[src/rtl/pipeline_flow_ctl_if.sv]
// Handshake bundle between the pipeline datapath and its flow controller.
// The master side drives the hazard/stall requests, the slave side (the
// controller) returns per-stage valid/enable/bubble information and counters.
interface pipeline_flow_ctl_if #(
    parameter int STAGES = 5,
    parameter int CNT_W  = 32
);
    logic              fetch_valid;
    logic              want_stall;
    logic              load_use_hazard;
    logic              mem_wait;
    logic              mc_start;
    logic              mc_done;
    logic              redirect;
    logic [STAGES-1:0] stage_valid;
    logic [STAGES-1:0] stage_enable;
    logic [STAGES-1:0] bubble_mask;
    logic              pc_write_enable;
    logic              no_stall;
    logic              inject_bubble;
    logic              redirect_accept;
    logic              mc_busy;
    logic [CNT_W-1:0]  stall_cycles;
    logic [CNT_W-1:0]  bubble_count;
    logic [CNT_W-1:0]  flush_count;

    modport master (
        output fetch_valid, want_stall, load_use_hazard, mem_wait,
               mc_start, mc_done, redirect,
        input  stage_valid, stage_enable, bubble_mask, pc_write_enable,
               no_stall, inject_bubble, redirect_accept, mc_busy,
               stall_cycles, bubble_count, flush_count
    );

    modport slave (
        input  fetch_valid, want_stall, load_use_hazard, mem_wait,
               mc_start, mc_done, redirect,
        output stage_valid, stage_enable, bubble_mask, pc_write_enable,
               no_stall, inject_bubble, redirect_accept, mc_busy,
               stall_cycles, bubble_count, flush_count
    );
endinterface

[src/rtl/pipeline_flow_ctl.sv]
// Stall/flush/valid controller for an N-stage pipeline.
// Merges the stall sources into a single "stall horizon" (highest stalled
// stage), derives per-stage enables and the bubble position from it, tracks
// per-stage valid bits, squashes the younger stages on an accepted redirect
// and sequences multi-cycle EX operations with a small IDLE/BUSY FSM.
// Optional: define PIPELINE_PERF_COUNTERS_EN to build the saturating
// stall/bubble/flush counters; otherwise those outputs are tied to zero.
module pipeline_flow_ctl #(
    parameter int STAGES    = 5,
    parameter int EX_STAGE  = 2,
    parameter int MEM_STAGE = 3,
    parameter int CNT_W     = 32
) (
    input  logic               clock,
    input  logic               reset,
    pipeline_flow_ctl_if.slave bus
);

    typedef enum logic {
        IDLE = 1'b0,
        BUSY = 1'b1
    } mcState_t;

    mcState_t          r_mcState;
    mcState_t          w_mcNext;
    logic              w_mcHold;
    logic [STAGES-1:0] r_stageValid;
    logic [STAGES-1:0] w_stageEnable;
    logic [STAGES-1:0] w_bubbleMask;
    logic              w_redirectAccept;
    int                w_horizon;

    // Multi-cycle unit state register; reset abandons any operation in flight.
    always_ff @(posedge clock or negedge reset) begin
        if (!reset) begin
            r_mcState <= IDLE;
        end else begin
            r_mcState <= w_mcNext;
        end
    end

    // Multi-cycle next state and EX hold; hold starts in the accepting cycle and drops on mc_done.
    always_comb begin
        w_mcNext = r_mcState;
        w_mcHold = 1'b0;
        case (r_mcState)
            IDLE: begin
                if (bus.mc_start && r_stageValid[EX_STAGE]) begin
                    w_mcNext = BUSY;
                    w_mcHold = 1'b1;
                end
            end
            BUSY: begin
                if (bus.mc_done) begin
                    w_mcNext = IDLE;
                end else begin
                    w_mcHold = 1'b1;
                end
            end
            default: begin
                w_mcNext = IDLE;
            end
        endcase
    end

    // Stall horizon: later (higher-index) sources override earlier ones, giving the maximum.
    always_comb begin
        w_horizon = -1;
        if (bus.load_use_hazard) w_horizon = EX_STAGE - 1;
        if (w_mcHold)            w_horizon = EX_STAGE;
        if (bus.mem_wait)        w_horizon = MEM_STAGE;
        if (bus.want_stall)      w_horizon = STAGES - 1;
    end

    // Stages beyond the horizon advance; the first of them receives a bubble.
    always_comb begin
        w_stageEnable = '0;
        w_bubbleMask  = '0;
        for (int i = 0; i < STAGES; i++) begin
            w_stageEnable[i] = (i > w_horizon);
            w_bubbleMask[i]  = (w_horizon >= 0) && (w_horizon < STAGES - 1) &&
                               (i == w_horizon + 1);
        end
    end

    assign w_redirectAccept = bus.redirect & r_stageValid[EX_STAGE] & w_stageEnable[EX_STAGE];

    // Valid bits shift forward through enabled stages; an accepted redirect kills fetch..EX.
    always_ff @(posedge clock or negedge reset) begin
        if (!reset) begin
            r_stageValid <= '0;
        end else begin
            if (w_stageEnable[0]) begin
                r_stageValid[0] <= w_redirectAccept ? 1'b0 : bus.fetch_valid;
            end
            for (int i = 1; i < STAGES; i++) begin
                if (w_stageEnable[i]) begin
                    r_stageValid[i] <= (w_redirectAccept && (i <= EX_STAGE)) ? 1'b0 :
                                       (r_stageValid[i-1] & w_stageEnable[i-1]);
                end
            end
        end
    end

    assign bus.stage_valid     = r_stageValid;
    assign bus.stage_enable    = w_stageEnable;
    assign bus.bubble_mask     = w_bubbleMask;
    assign bus.pc_write_enable = w_stageEnable[0];
    assign bus.no_stall        = (w_horizon == -1);
    assign bus.inject_bubble   = |w_bubbleMask;
    assign bus.redirect_accept = w_redirectAccept;
    assign bus.mc_busy         = (r_mcState == BUSY);

`ifdef PIPELINE_PERF_COUNTERS_EN
    logic [CNT_W-1:0] r_stallCycles;
    logic [CNT_W-1:0] r_bubbleCount;
    logic [CNT_W-1:0] r_flushCount;

    // Saturating event counters for stalled cycles, injected bubbles and accepted flushes.
    always_ff @(posedge clock or negedge reset) begin
        if (!reset) begin
            r_stallCycles <= '0;
            r_bubbleCount <= '0;
            r_flushCount  <= '0;
        end else begin
            if ((w_horizon >= 0) && (r_stallCycles != '1)) begin
                r_stallCycles <= r_stallCycles + CNT_W'(1);
            end
            if ((|w_bubbleMask) && (r_bubbleCount != '1)) begin
                r_bubbleCount <= r_bubbleCount + CNT_W'(1);
            end
            if (w_redirectAccept && (r_flushCount != '1)) begin
                r_flushCount <= r_flushCount + CNT_W'(1);
            end
        end
    end

    assign bus.stall_cycles = r_stallCycles;
    assign bus.bubble_count = r_bubbleCount;
    assign bus.flush_count  = r_flushCount;
`else
    assign bus.stall_cycles = '0;
    assign bus.bubble_count = '0;
    assign bus.flush_count  = '0;
`endif

endmodule
[src/flat_wrapper.sv]
// flat-port wrapper written by rule: the top's interface ports become plain ports
module pipeline_flow_ctl_flat 
#(
    parameter int STAGES    = 5,
    parameter int EX_STAGE  = 2,
    parameter int MEM_STAGE = 3,
    parameter int CNT_W     = 32
)
  (clock, reset, bus_fetch_valid, bus_want_stall, bus_load_use_hazard, bus_mem_wait, bus_mc_start, bus_mc_done, bus_redirect, bus_stage_valid, bus_stage_enable, bus_bubble_mask, bus_pc_write_enable, bus_no_stall, bus_inject_bubble, bus_redirect_accept, bus_mc_busy, bus_stall_cycles, bus_bubble_count, bus_flush_count);
  pipeline_flow_ctl_if #(.STAGES(STAGES), .CNT_W(CNT_W)) bus_i ();
  input  logic clock;
  input  logic reset;
  input wire logic [$bits(bus_i.fetch_valid)-1:0] bus_fetch_valid;
  input wire logic [$bits(bus_i.want_stall)-1:0] bus_want_stall;
  input wire logic [$bits(bus_i.load_use_hazard)-1:0] bus_load_use_hazard;
  input wire logic [$bits(bus_i.mem_wait)-1:0] bus_mem_wait;
  input wire logic [$bits(bus_i.mc_start)-1:0] bus_mc_start;
  input wire logic [$bits(bus_i.mc_done)-1:0] bus_mc_done;
  input wire logic [$bits(bus_i.redirect)-1:0] bus_redirect;
  output wire logic [$bits(bus_i.stage_valid)-1:0] bus_stage_valid;
  output wire logic [$bits(bus_i.stage_enable)-1:0] bus_stage_enable;
  output wire logic [$bits(bus_i.bubble_mask)-1:0] bus_bubble_mask;
  output wire logic [$bits(bus_i.pc_write_enable)-1:0] bus_pc_write_enable;
  output wire logic [$bits(bus_i.no_stall)-1:0] bus_no_stall;
  output wire logic [$bits(bus_i.inject_bubble)-1:0] bus_inject_bubble;
  output wire logic [$bits(bus_i.redirect_accept)-1:0] bus_redirect_accept;
  output wire logic [$bits(bus_i.mc_busy)-1:0] bus_mc_busy;
  output wire logic [$bits(bus_i.stall_cycles)-1:0] bus_stall_cycles;
  output wire logic [$bits(bus_i.bubble_count)-1:0] bus_bubble_count;
  output wire logic [$bits(bus_i.flush_count)-1:0] bus_flush_count;
  assign bus_i.fetch_valid = bus_fetch_valid;
  assign bus_i.want_stall = bus_want_stall;
  assign bus_i.load_use_hazard = bus_load_use_hazard;
  assign bus_i.mem_wait = bus_mem_wait;
  assign bus_i.mc_start = bus_mc_start;
  assign bus_i.mc_done = bus_mc_done;
  assign bus_i.redirect = bus_redirect;
  assign bus_stage_valid = bus_i.stage_valid;
  assign bus_stage_enable = bus_i.stage_enable;
  assign bus_bubble_mask = bus_i.bubble_mask;
  assign bus_pc_write_enable = bus_i.pc_write_enable;
  assign bus_no_stall = bus_i.no_stall;
  assign bus_inject_bubble = bus_i.inject_bubble;
  assign bus_redirect_accept = bus_i.redirect_accept;
  assign bus_mc_busy = bus_i.mc_busy;
  assign bus_stall_cycles = bus_i.stall_cycles;
  assign bus_bubble_count = bus_i.bubble_count;
  assign bus_flush_count = bus_i.flush_count;
  pipeline_flow_ctl #(.STAGES(STAGES), .EX_STAGE(EX_STAGE), .MEM_STAGE(MEM_STAGE), .CNT_W(CNT_W)) u_core (.clock(clock), .reset(reset), .bus(bus_i));
endmodule
[config.mk]
export PLATFORM = asap7
export DESIGN_NAME = pipeline_flow_ctl_flat
export DESIGN_NICKNAME = d
export VERILOG_FILES = /design/src/rtl/pipeline_flow_ctl_if.sv /design/src/rtl/pipeline_flow_ctl.sv /design/src/flat_wrapper.sv
export SDC_FILE = /design/constraint.sdc
export NUM_CORES = 1
export LEC_CHECK = 0
export ABC_AREA = 1
export BUFFER_PORTS_ARGS = -buffer_cell BUFx3_ASAP7_75t_R
export CORE_AREA = 2 2 8.1 8.3
export CORNER = TC
export DETAILED_ROUTE_END_ITERATION = 7
export DIE_AREA = 0 0 10.1 10.3
export GPL_TIMING_DRIVEN = 0
export PLACE_DENSITY = 0.83
export SYNTH_ARGS = -nofsm -noshare
export SYNTH_HDL_FRONTEND = slang
export SYNTH_SLANG_ARGS = --single-unit
export TNS_END_PERCENT = 100
[constraint.sdc]
# times in ps, capacitances in fF
create_clock -name clock -period 570 [get_ports clock]
set_input_delay 28.5 -clock clock [delete_from_list [all_inputs] [get_ports clock]]
set_output_delay 28.5 -clock clock [all_outputs]
set_load 2 [all_outputs]
==> results of run 1 <==
[final timing paths]
kind | from | end | slack [ps] | cells past startpoint
worst max-delay path | u_core.bus.mc_busy | bus_stage_enable[0] | 284 | 7
worst min-delay path | bus_load_use_hazard | u_core.bus.stage_valid[0] | 17 | 3
worst max register to register | u_core.bus.stage_valid[2] | u_core.bus.stage_valid[2] | 357 | 5
worst min register to register | u_core.bus.stage_valid[4] | u_core.bus.stage_valid[4] | 71 | 2
max in group asynchronous | reset | u_core.bus.stage_valid[1] | 537 | 3
min in group asynchronous | reset | u_core.bus.stage_valid[4] | 18 | 3
[state kept, by name (all words and copies together), names as in the netlist]
signal,flops
u_core.bus.mc_busy,1
u_core.bus.stage_valid,5
[area by class of cell]
cell class	instances	area [um^2]	area share (%)
Tap cell	44	1.28	5.93
Multi-Input combinational cell	25	2.96	13.7
Tie cell	104	4.55	21.0
Buffer	101	7.36	34.0
Timing Repair Buffer	28	2.42	11.2
Clock buffer	3	0.219	1.01
Sequential cell	6	2.27	10.5
Inverter	11	0.569	2.63
[metal layers]
metal,global-route usage [%],part of all wire [%],up-vias
M4,6.64,22,76
M3,8.79,39,151
M1,-,-,498
M2,6.81,25,453
M5,3.97,13,0
M7,0,0,-
M6,0,0,0
[layout by cell type (no fill, tap or decap), drive strengths merged]
| master | n |
|---|---|
| OAI21 | 6 |
| AOI21 | 1 |
| DFFASRHQN | 6 |
| INV | 11 |
| AO22 | 2 |
| NOR3 | 1 |
| NOR2 | 8 |
| TIELO | 98 |
| NAND3 | 3 |
| AND2 | 1 |
| BUF | 132 |
| NAND2 | 3 |
| TIEHI | 6 |
[worst max-delay path, cell delays in order (launching register included)]
cell and delay [ps]:
DFFASRHQNx1_ASAP7_75t_R 72, INVx4_ASAP7_75t_R 16, NOR2x1_ASAP7_75t_R 12, AOI21x1_ASAP7_75t_R 25, NAND2x2_ASAP7_75t_R 24, NOR2x1_ASAP7_75t_R 28
BUFx2_ASAP7_75t_R 25, BUFx3_ASAP7_75t_R 18
[kinds of logic after synthesis]
| kind of cell | count (synthesis) | share of synthesized area [%] |
|---|---|---|
| simple gates | 16 | 14.1 |
| other cells | 2 | 0.660 |
| compound gates | 9 | 8.25 |
| flops | 6 | 17.2 |
| buf+inv | 112 | 59.8 |
[power breakdown]
part	leakage, nW	internal [mW]	switching, mW
sequential	0.923	0.0139	0.00229
combinational	20.1	0.0206	0.0277
clock	0.205	0.00533	0.00428
total	21.2	0.0398	0.0342
[metrics by stage]
step	instances	total power, mW	cell area (um^2)
3_3_place_gp	317	0.0630	21.3
5_1_grt	322	0.0779	21.6
6_report	322	0.0741	21.6
2_1_floorplan	247	0.0524	17.7
4_1_cts	322	0.0732	21.6
3_5_place_dp	317	0.0633	21.3
==> reports/qor_table.md, run 1 <==
| Item | Value | Unit |
|:---|:---|:---|
| # port buffers | 26 | - |
| TritonCTS clock tree | done | - |
| Count of nets left with antenna violations after detail routing | 0 | - |
| CTS clk-pin slew, worst paths | 13 | ps |
| Run status | finished clean | - |
| Number of standard cells after synthesis | 145 | - |
| Yosys top cell area share | 55.6 | % |
| Total track usage | 5.18 | % |
| Number of vias after detailed routing | 1,178 | - |
| RSZ-0062 raised after global routing | false | - |
| Number of synthesized register bits | 6 | - |
| Most used DFF post-synth | DFFASRHQNx1_ASAP7_75t_R | - |
| Unique masters post-synth | 17 | - |
| Share of cells above drive strength 1 | 50.0 | % |
| Clock network latency to the later pin of the worst-skew pair | 36 | ps |
| Hold slack final | 17.3 | ps |
| Worst clock skew on the final layout | 1.69 | ps |
| Req. time, crit path | 542 | ps |
| Startpoint-to-endpoint class of the critical path | register to primary output | - |
| Slew HR | 81.9 | % |
| Final Hold Violating Endpoints | 0 | - |
| Max Cap Violations | 0 | - |
| Initial Util | 36.9 | % |
| Area enclosed by the die boundary | 104 | um^2 |
| Least-Margin Pin Slew | 57.9 | ps |
| DRC Markers | 0 | - |
| Total M4 wirelength after detailed routing | 100 | um |
| Final setup viols | 0 | - |
| Async set-reset flop share out of synthesis | 100 | % |
| Cell Area, Synth | 13.3 | um^2 |
| Vert. Die Dim | 10.3 | um |
| Hold-fix buffers at CTS | 2 | - |
| Dominant cell by count in the synthesized netlist | BUFx2_ASAP7_75t_R | - |
| Data arrival time of the worst path | 257 | ps |
| Number of global-route vias before repair | 1,096 | - |
| Num CTS Buffers | 3 | - |
| Final worst-path setup slack | 284 | ps |
| Leading post-synthesis cells by instance count | 101 x BUFx2_ASAP7_75t_R, 9 x INVx1_ASAP7_75t_R, 6 x DFFASRHQNx1_ASAP7_75t_R, 6 x NOR2x1_ASAP7_75t_R, 6 x OAI21x1_ASAP7_75t_R | - |
| Number of filler cells placed in the layout | 227 | - |
| Largest area contributor in the netlist | BUFx2_ASAP7_75t_R | - |
| Antenna diode count | 0 | - |
| Wire length of the first global-routing pass | 644 | um |
| Final TNS setup | 0 | ps |
| Core region area | 35.9 | um^2 |
| Minimum setup slack after placement | 323 | ps |
| Total number of nets in the final design | 289 | - |
| Class of the tightest hold or removal check | input pin to register | - |
| Critical path fanouts, max | 6 | - |
| Worst IR drop on VDD | 0.930 | mV |
| Highest clock rate | 3500 | MHz |
| Average wire per standard cell | 1.39 | um |
| Sequential area share after synthesis | 17.2 | % |
| Clock root cell | BUFx2_ASAP7_75t_R | - |
| PostCTS Resize Cnt | 0 | - |
| Dominant cells by area after synthesis | BUFx2_ASAP7_75t_R 56%, DFFASRHQNx1_ASAP7_75t_R 17%, OAI21x1_ASAP7_75t_R 5.3%, NOR2x1_ASAP7_75t_R 4.0%, NAND3x1_ASAP7_75t_R 3.6% | - |
| DP Wirelength | 439 | um |
| Pwr per Cell Area | 3420 | nW/um^2 |
| Pre-Repair DR Iteration Count | 2 | - |
| WL M3 | 176 | um |
| Largest net degree at the start of global routing | 7 | - |
| Pins Over Slew Limit | 0 | - |
| Kind of capture point of the worst setup path | primary output | - |
| Detailed Route Iter0 Violations | 10 | - |
| CTS H-Tree Depth | 1 | - |
| Total Routed Length | 449 | um |
| M2 routed wirelength after detailed routing | 112 | um |
| Sort of element at the start of the critical path | register | - |
| I/O pins | 125 | - |
| Final critical-path share of the clock period | 50.2 | % |
| Number of core rows | 22 | - |
| Final period demand of the worst path | 286 | ps |
| GPL Wtd Cong | 0.516 | - |
| Number of buffers on the longest clock path | 2 | - |
| Setup repair bufs after CTS | 0 | - |
| Width of the chip | 10.1 | um |
| Area growth from synthesis to final layout | 63.3 | % |
| Static Leakage | 21.2 | nW |
| Avg Vias per Cell | 3.66 | - |
| Final core utilization | 60.2 | % |
| Total number of clock tree sinks | 6 | - |
| Syn Area/Cell | 0.0914 | um^2 |
| Gr ovfl total | 0 | - |
| Count of warnings emitted by yosys | 1 | - |
Power figures use the tool's default switching activity.
==> run 2: changes to the inputs <==
--- a/config.mk
+++ b/config.mk
@@ -5,14 +5,14 @@
 export SDC_FILE = /design/constraint.sdc
 export NUM_CORES = 1
 export LEC_CHECK = 0
-export ABC_AREA = 1
+export ABC_AREA = 0
 export BUFFER_PORTS_ARGS = -buffer_cell BUFx3_ASAP7_75t_R
-export CORE_AREA = 2 2 8.1 8.3
+export CORE_AREA = 2 2 8.6 8.8
 export CORNER = TC
 export DETAILED_ROUTE_END_ITERATION = 7
-export DIE_AREA = 0 0 10.1 10.3
+export DIE_AREA = 0 0 10.6 10.8
 export GPL_TIMING_DRIVEN = 0
-export PLACE_DENSITY = 0.83
+export PLACE_DENSITY = 0.74
 export SYNTH_ARGS = -nofsm -noshare
 export SYNTH_HDL_FRONTEND = slang
 export SYNTH_SLANG_ARGS = --single-unit
==> constraint.sdc (replaced) <==
# times in ps, capacitances in fF
create_clock -name clock -period 246 [get_ports clock]
set_input_delay 12.3 -clock clock [delete_from_list [all_inputs] [get_ports clock]]
set_output_delay 12.3 -clock clock [all_outputs]
set_load 2 [all_outputs]
==> run 2 against run 1 <==
Count of clock-buffer cells in the layout unchanged; non-clock buffer count up 5; die area up 10%; routed wire length down 1.6%; first-iteration DRC count down 50%; sequential cell count unchanged; sequential power rose to 2.9 times the previous value; final cell count up 0.62%; clock power up 120%; final area down 0.34%; critical path type unchanged.
==> reports/qor_table.md, run 2 <==
| Item | Value | Unit |
|:---|:---|:---|
| Pre-Repair DR Iteration Count | 2 | - |
| Launch point of the critical path | u_core.bus.mc_busy | - |
| Hold slack final | 1.79 | ps |
| Final core utilization | 50.9 | % |
| TritonCTS clock tree | done | - |
| Multi-input combinational cell area | 2.48 | um^2 |
| Share of cells above drive strength 1 | 54.0 | % |
| Number of standard cells after synthesis | 139 | - |
| Xor/xnor cell area share of the yosys netlist | 0 | % |
| Async set-reset flop share out of synthesis | 100 | % |
| Power consumption | 186 | uW |
| Library cell contributing the largest single delay on the critical path | DFFASRHQNx1_ASAP7_75t_R | - |
| DRC Markers | 0 | - |
| Unique masters post-synth | 16 | - |
| Area growth from synthesis to final layout | 69.6 | % |
| Commonest non-fill, non-tap cell in the layout | BUFx2_ASAP7_75t_R | - |
| Footprint of the flip-flops and latches | 2.27 | um^2 |
| M2 routed wirelength after detailed routing | 113 | um |
| Clock network latency to the later pin of the worst-skew pair | 35 | ps |
| Vert. Die Dim | 10.8 | um |
| Average wire per standard cell | 1.36 | um |
| Number of global-route vias before repair | 1,101 | - |
| CTS H-Tree Depth | 1 | - |
| Most used DFF post-synth | DFFASRHQNx1_ASAP7_75t_R | - |
| Pins Over Slew Limit | 0 | - |
| Number of core rows | 24 | - |
| Top library cells by usage in the layout, fill and taps aside | 107 x BUFx2_ASAP7_75t_R, 98 x TIELOx1_ASAP7_75t_R, 30 x BUFx3_ASAP7_75t_R | - |
| Run status | finished clean | - |
| # port buffers | 26 | - |
| Critical path fanouts, max | 6 | - |
| Register-to-register setup slack | 17 | ps |
| Num CTS Buffers | 3 | - |
| Worst setup path end | bus_stage_enable[0] | - |
| Number of placed instances, taps included | 315 | - |
| DP Wirelength | 433 | um |
| Pwr per Cell Area | 8630 | nW/um^2 |
| Width of the chip | 10.6 | um |
| Total Routed Length | 442 | um |
| Area enclosed by the die boundary | 114 | um^2 |
| Reg2reg end | u_core.bus.stage_valid[2] | - |
| I/O pins | 125 | - |
| Total M4 wirelength after detailed routing | 93 | um |
| GPL Wtd Cong | 0.498 | - |
| Class of the tightest hold or removal check | input pin to register | - |
| Yosys top cell area share | 58.5 | % |
| Number of synthesized register bits | 6 | - |
| RSZ-0062 raised after global routing | true | - |
| Avg Vias per Cell | 3.55 | - |
| Combinational family with the most area after synthesis | buffers and inverters | - |
| Detailed Route Iter0 Violations | 5 | - |
| Dominant cells by area after synthesis | BUFx2_ASAP7_75t_R 58%, DFFASRHQNx1_ASAP7_75t_R 18%, OAI21x1_ASAP7_75t_R 3.7%, AND2x2_ASAP7_75t_R 3.4%, INVx1_ASAP7_75t_R 2.8% | - |
| Worst IR drop on VDD | 2.08 | mV |
| Antenna diode count | 0 | - |
| Initial Util | 30.0 | % |
| Final Hold Violating Endpoints | 0 | - |
| Number of buffer and inverter stages on the critical path | 2 | - |
| Worst clock skew on the final layout | 1.44 | ps |
| Startpoint-to-endpoint class of the critical path | register to primary output | - |
| Depth of the worst register-to-register path | 5 | - |
| Simple-gate portion of the synthesized area | 12.8 | % |
| Req. time, crit path | 234 | ps |
| Total track usage | 4.62 | % |
| Wire length of the first global-routing pass | 634 | um |
| Gr ovfl total | 0 | - |
| Stages on worst setup path | 5 | - |
| Largest net degree at the start of global routing | 8 | - |
| Crit path max-delay family | flip-flops | - |
| Total number of clock tree sinks | 6 | - |
| Post-synthesis share of cell area spent on full adders, half adders and majority gates | 0 | % |
| Count of warnings emitted by yosys | 1 | - |
| Max reg flops | 5 | - |
| Core region area | 42.3 | um^2 |
| Sort of element at the start of the critical path | register | - |
| Max incr delay on CP | 74 | ps |
| Least-Margin Pin Slew | 48.0 | ps |
| Count of nets left with antenna violations after detail routing | 0 | - |
| Leading post-synthesis cells by instance count | 102 x BUFx2_ASAP7_75t_R, 8 x INVx1_ASAP7_75t_R, 6 x DFFASRHQNx1_ASAP7_75t_R, 5 x AND2x2_ASAP7_75t_R, 4 x OAI21x1_ASAP7_75t_R | - |
| Number of vias after detailed routing | 1,150 | - |
| Kind of capture point of the worst setup path | primary output | - |
| Syn Area/Cell | 0.0915 | um^2 |
| Clock root cell | BUFx2_ASAP7_75t_R | - |
| Final setup viols | 0 | - |
| Non-filler instance count after layout | 324 | - |
| Number of filler cells placed in the layout | 257 | - |
| Dominant cell by count in the synthesized netlist | BUFx2_ASAP7_75t_R | - |
| Highest clock rate | 4120 | MHz |
| Max Cap Violations | 0 | - |
| Cells along the critical path | NOR2x2, AO31x2, NOR3x2, BUFx2, BUFx3 | - |
| Data arrival time of the worst path | 231 | ps |
| Number of buffers on the longest clock path | 2 | - |
| Static Leakage | 21.5 | nW |
| Sequential area share after synthesis | 17.9 | % |
| CTS clk-pin slew, worst paths | 11 | ps |
| WL M3 | 172 | um |
| Final critical-path share of the clock period | 98.7 | % |
| Total number of nets in the final design | 287 | - |
| Slew HR | 85.0 | % |
| Cell Area, Synth | 12.7 | um^2 |
| Final period demand of the worst path | 243 | ps |
| Compound-gate portion of the synthesized area | 6.65 | % |
| Worst reg2reg path startpoint | u_core.bus.mc_busy | - |
| Largest area contributor in the netlist | BUFx2_ASAP7_75t_R | - |
| Final TNS setup | 0 | ps |
[run 2: changes by cell type in the layout (fill, tap and decap cells not counted), sizes merged, moves of 2 or more]
cell,change
NAND2,-3
OAI21,-2
OR5,+3
BUF,+5
NOR2,-5
AND2,+4
INV,-2
NAND3,-3
[run 2: routing by layer]
metal | track usage [%] | share of wire (%) | vias up
M2 | 6.40 | 26 | 451
M5 | 3.04 | 14 | 0
M3 | 8.38 | 39 | 143
M6 | 0 | 0 | 0
M7 | 0 | 0 | -
M4 | 5.31 | 21 | 64
M1 | - | - | 492
[run 2: worst min path at each step]
stage | startpoint | to | slack, ps | cells past startpoint
2_1_floorplan | reset | u_core.bus.mc_busy | -9 | 0
3_3_place_gp | reset | u_core.bus.mc_busy | 6 | 1
3_5_place_dp | reset | u_core.bus.mc_busy | 6 | 1
4_1_cts | reset | u_core.bus.mc_busy | 0.3 | 3
5_1_grt | bus_mem_wait | u_core.bus.stage_valid[4] | 1 | 3
6_report | bus_mem_wait | u_core.bus.stage_valid[4] | 2 | 3
[run 2: metrics by stage]
stage / cell area (um^2) / worst slack (ps)
global placement: 20.8 / 27.2
finish: 21.6 / 3.09
CTS: 21.4 / 1.14
detailed placement: 20.8 / 26.4
floorplan: 17.2 / 37.8
global route: 21.6 / -8.26
[run 2: repair_timing]
action	in CTS	in global routing
setup endpoints to repair	4	5
setup buffers	2	1
gates resized for setup	0	1
hold buffers	2	1
pin swaps	1	0
endpoints found under the hold margin	6	6
[run 2: final cells by class]
cell class | count | share of cell area (%)
Timing Repair Buffer | 32 | 12.8
Tie cell | 104 | 21.1
Sequential cell | 6 | 10.5
Buffer | 102 | 34.6
Inverter | 9 | 2.03
Clock buffer | 3 | 1.01
Tap cell | 48 | 6.49
Multi-Input combinational cell | 20 | 11.5
[run 2: cell families (layout without fill, tap and decap cells)]
kind of cell	Yosys count	after routing
buffers and inverters	111	146
other	2	104
AO/OA/AOI/OAI	6	6
flip-flops	6	6
AND/OR/NAND/NOR	14	14
[run 2: power by group]
part | total, mW | switching (mW) | internal, mW
Sequential | 0.0467 | 0.00960 | 0.0371
Clock | 0.0214 | 0.00910 | 0.0123
Combinational | 0.118 | 0.0623 | 0.0558
Total | 0.186 | 0.0810 | 0.105
[run 2: tightest hold or removal path: stages]
cell                 delay, ps
BUFx3_ASAP7_75t_R           13
OR3x1_ASAP7_75t_R           16
OAI21x1_ASAP7_75t_R          8
==> run 3: changes to the inputs <==
--- a/config.mk
+++ b/config.mk
@@ -13,6 +13,7 @@
 export DIE_AREA = 0 0 10.6 10.8
 export GPL_TIMING_DRIVEN = 0
 export PLACE_DENSITY = 0.74
+export REMOVE_ABC_BUFFERS = 1
 export SYNTH_ARGS = -nofsm -noshare
 export SYNTH_HDL_FRONTEND = slang
 export SYNTH_SLANG_ARGS = --single-unit
==> run 3 against run 2 <==
Non-clock buffer count down 100; count of clock-buffer cells in the layout unchanged; final area shrank 33%; combinational power down 20%; maximum frequency rose by 1.1%; sequential share of layout area up 5.1 points; die area stayed put; clock skew is essentially flat; first-iteration DRC count is 100% lower; power decreased by 12%; critical path type unchanged; largest power group unchanged.
==> reports/qor_table.md, run 3 (synthesis results as in run 2) <==
| Item | Value | Unit |
|:---|:---|:---|
| Number of buffers on the longest clock path | 2 | - |
| Post-layout instance area | 14.5 | um^2 |
| Least-Margin Pin Slew | 48.8 | ps |
| Worst clock skew on the final layout | 1.47 | ps |
| Num CTS Buffers | 3 | - |
| Area after DPL | 13.4 | um^2 |
| Worst IR drop on VDD | 1.71 | mV |
| Class of the tightest hold or removal check | input pin to register | - |
| Number of vias after detailed routing | 851 | - |
| Max Cap Violations | 0 | - |
| Vert. Die Dim | 10.8 | um |
| Final critical-path share of the clock period | 97.6 | % |
| Total track usage | 3.81 | % |
| Total number of nets in the final design | 187 | - |
| Final Hold Violating Endpoints | 0 | - |
| Number of core rows | 24 | - |
| Core region area | 42.3 | um^2 |
| Data arrival time of the worst path | 228 | ps |
| Final worst-path setup slack | 5.81 | ps |
| Total number of clock tree sinks | 6 | - |
| GPL Wtd Cong | 0.503 | - |
| TritonCTS clock tree | done | - |
| Number of global-route vias before repair | 827 | - |
| Hold slack final | 1.00 | ps |
| I/O pins | 125 | - |
| Avg Vias per Cell | 3.80 | - |
| Non-filler instance count after layout | 224 | - |
| Gr ovfl total | 0 | - |
| # port buffers | 26 | - |
| DRC Markers | 0 | - |
| Initial Util | 30.0 | % |
| Detailed Route Iter0 Violations | 0 | - |
| Final setup viols | 0 | - |
| Clock root cell | BUFx2_ASAP7_75t_R | - |
| Count of nets left with antenna violations after detail routing | 0 | - |
| Commonest non-fill, non-tap cell in the layout | TIELOx1_ASAP7_75t_R | - |
| Share of cells above drive strength 1 | 27.8 | % |
| Run status | finished clean | - |
| Static Leakage | 8.96 | nW |
| Top library cells by usage in the layout, fill and taps aside | 98 x TIELOx1_ASAP7_75t_R, 29 x BUFx3_ASAP7_75t_R, 8 x INVx1_ASAP7_75t_R | - |
| CTS clk-pin slew, worst paths | 12 | ps |
| Area enclosed by the die boundary | 114 | um^2 |
| Minimum setup slack after placement | 31.5 | ps |
| Pins Over Slew Limit | 0 | - |
| Critical path fanouts, max | 7 | - |
| Wire length of the first global-routing pass | 532 | um |
| DP Wirelength | 378 | um |
| Max reg flops | 5 | - |
| Highest clock rate | 4160 | MHz |
| Area growth from synthesis to final layout | 14.3 | % |
| Final TNS setup | 0 | ps |
| Pwr per Cell Area | 11,300 | nW/um^2 |
| Pre-Repair DR Iteration Count | 1 | - |
| CTS H-Tree Depth | 1 | - |
| Largest net degree at the start of global routing | 8 | - |
| Total Routed Length | 398 | um |
| RSZ-0062 raised after global routing | true | - |
| Antenna diode count | 0 | - |
| Final period demand of the worst path | 240 | ps |
| Slew HR | 84.7 | % |
| Number of placed instances, taps included | 213 | - |
| Clock network latency to the later pin of the worst-skew pair | 35 | ps |
| Req. time, crit path | 234 | ps |
| Average wire per standard cell | 1.78 | um |
| Startpoint-to-endpoint class of the critical path | register to primary output | - |
| Sort of element at the start of the critical path | register | - |
| Width of the chip | 10.6 | um |
| Kind of capture point of the worst setup path | primary output | - |
[run 3: cell types whose count changed in the layout (fill, tap and decap cells not counted)]
cell,before,now
AND2x2_ASAP7_75t_R,5,4
AND2x4_ASAP7_75t_R,0,1
BUFx3_ASAP7_75t_R,30,29
BUFx2_ASAP7_75t_R,107,5
BUFx6f_ASAP7_75t_R,0,3
[run 3: metrics by stage]
stage / utilization, % / total power, mW
3_5_place_dp: 31.7 / 0.130
4_1_cts: 33.1 / 0.159
2_1_floorplan: - / 0.101
6_report: 34.3 / 0.164
5_1_grt: 34.3 / 0.172
3_3_place_gp: 31.7 / 0.130
[run 3: layout make-up]
type	instances	area [um^2]
repair buffers	34	3.12
tie cells	104	4.55
fillers	234	27.8
inverters	9	0.437
well taps	48	1.40
clock buffers	3	0.219
flip-flops and latches	6	2.27
multi-input cells	20	2.54
[run 3: worst paths after layout]
kind	startpoint	to	slack, ps	depth (start not counted)
setup / recovery	u_core.bus.mc_busy	bus_inject_bubble	6	5
hold / removal	bus_mem_wait	u_core.bus.stage_valid[4]	1	3
setup reg to reg	u_core.bus.mc_busy	u_core.bus.stage_valid[0]	18	5
hold reg to reg	u_core.bus.stage_valid[4]	u_core.bus.stage_valid[4]	56	1
max in group asynchronous	reset	u_core.bus.stage_valid[2]	230	3
min in group asynchronous	reset	u_core.bus.stage_valid[0]	2	3
[run 3: power breakdown]
group	total (mW)	leakage (nW)	internal, mW	switching, mW
combinational	0.0947	7.81	0.0385	0.0563
clock	0.0221	0.205	0.0124	0.00971
sequential	0.0471	0.942	0.0370	0.0100
[run 3: critical path, stage by stage, from the launching register on]
cell and delay [ps]:
DFFASRHQNx1_ASAP7_75t_R 74, NOR2x2_ASAP7_75t_R 16, AO31x2_ASAP7_75t_R 39, NOR3x2_ASAP7_75t_R 27, NOR2x1_ASAP7_75t_R 14, BUFx3_ASAP7_75t_R 21
[run 3: routing by layer]
layer	global-route usage, %	routed length [um]
M6	0	0
M5	2.82	57
M7	0	0
M2	6.13	119
M4	4.53	93
M3	5.81	128
[run 3: repair_timing]
| item | in CTS | in global routing |
|---|---|---|
| endpoints found under the setup margin | 3 | 3 |
| setup buffers | 2 | 4 |
| hold buffers | 2 | 0 |
| endpoints found under the hold margin | 6 | 0 |
| cloned | 0 | 0 |
| pin swaps | 1 | 2 |
| resized for setup | 0 | 3 |
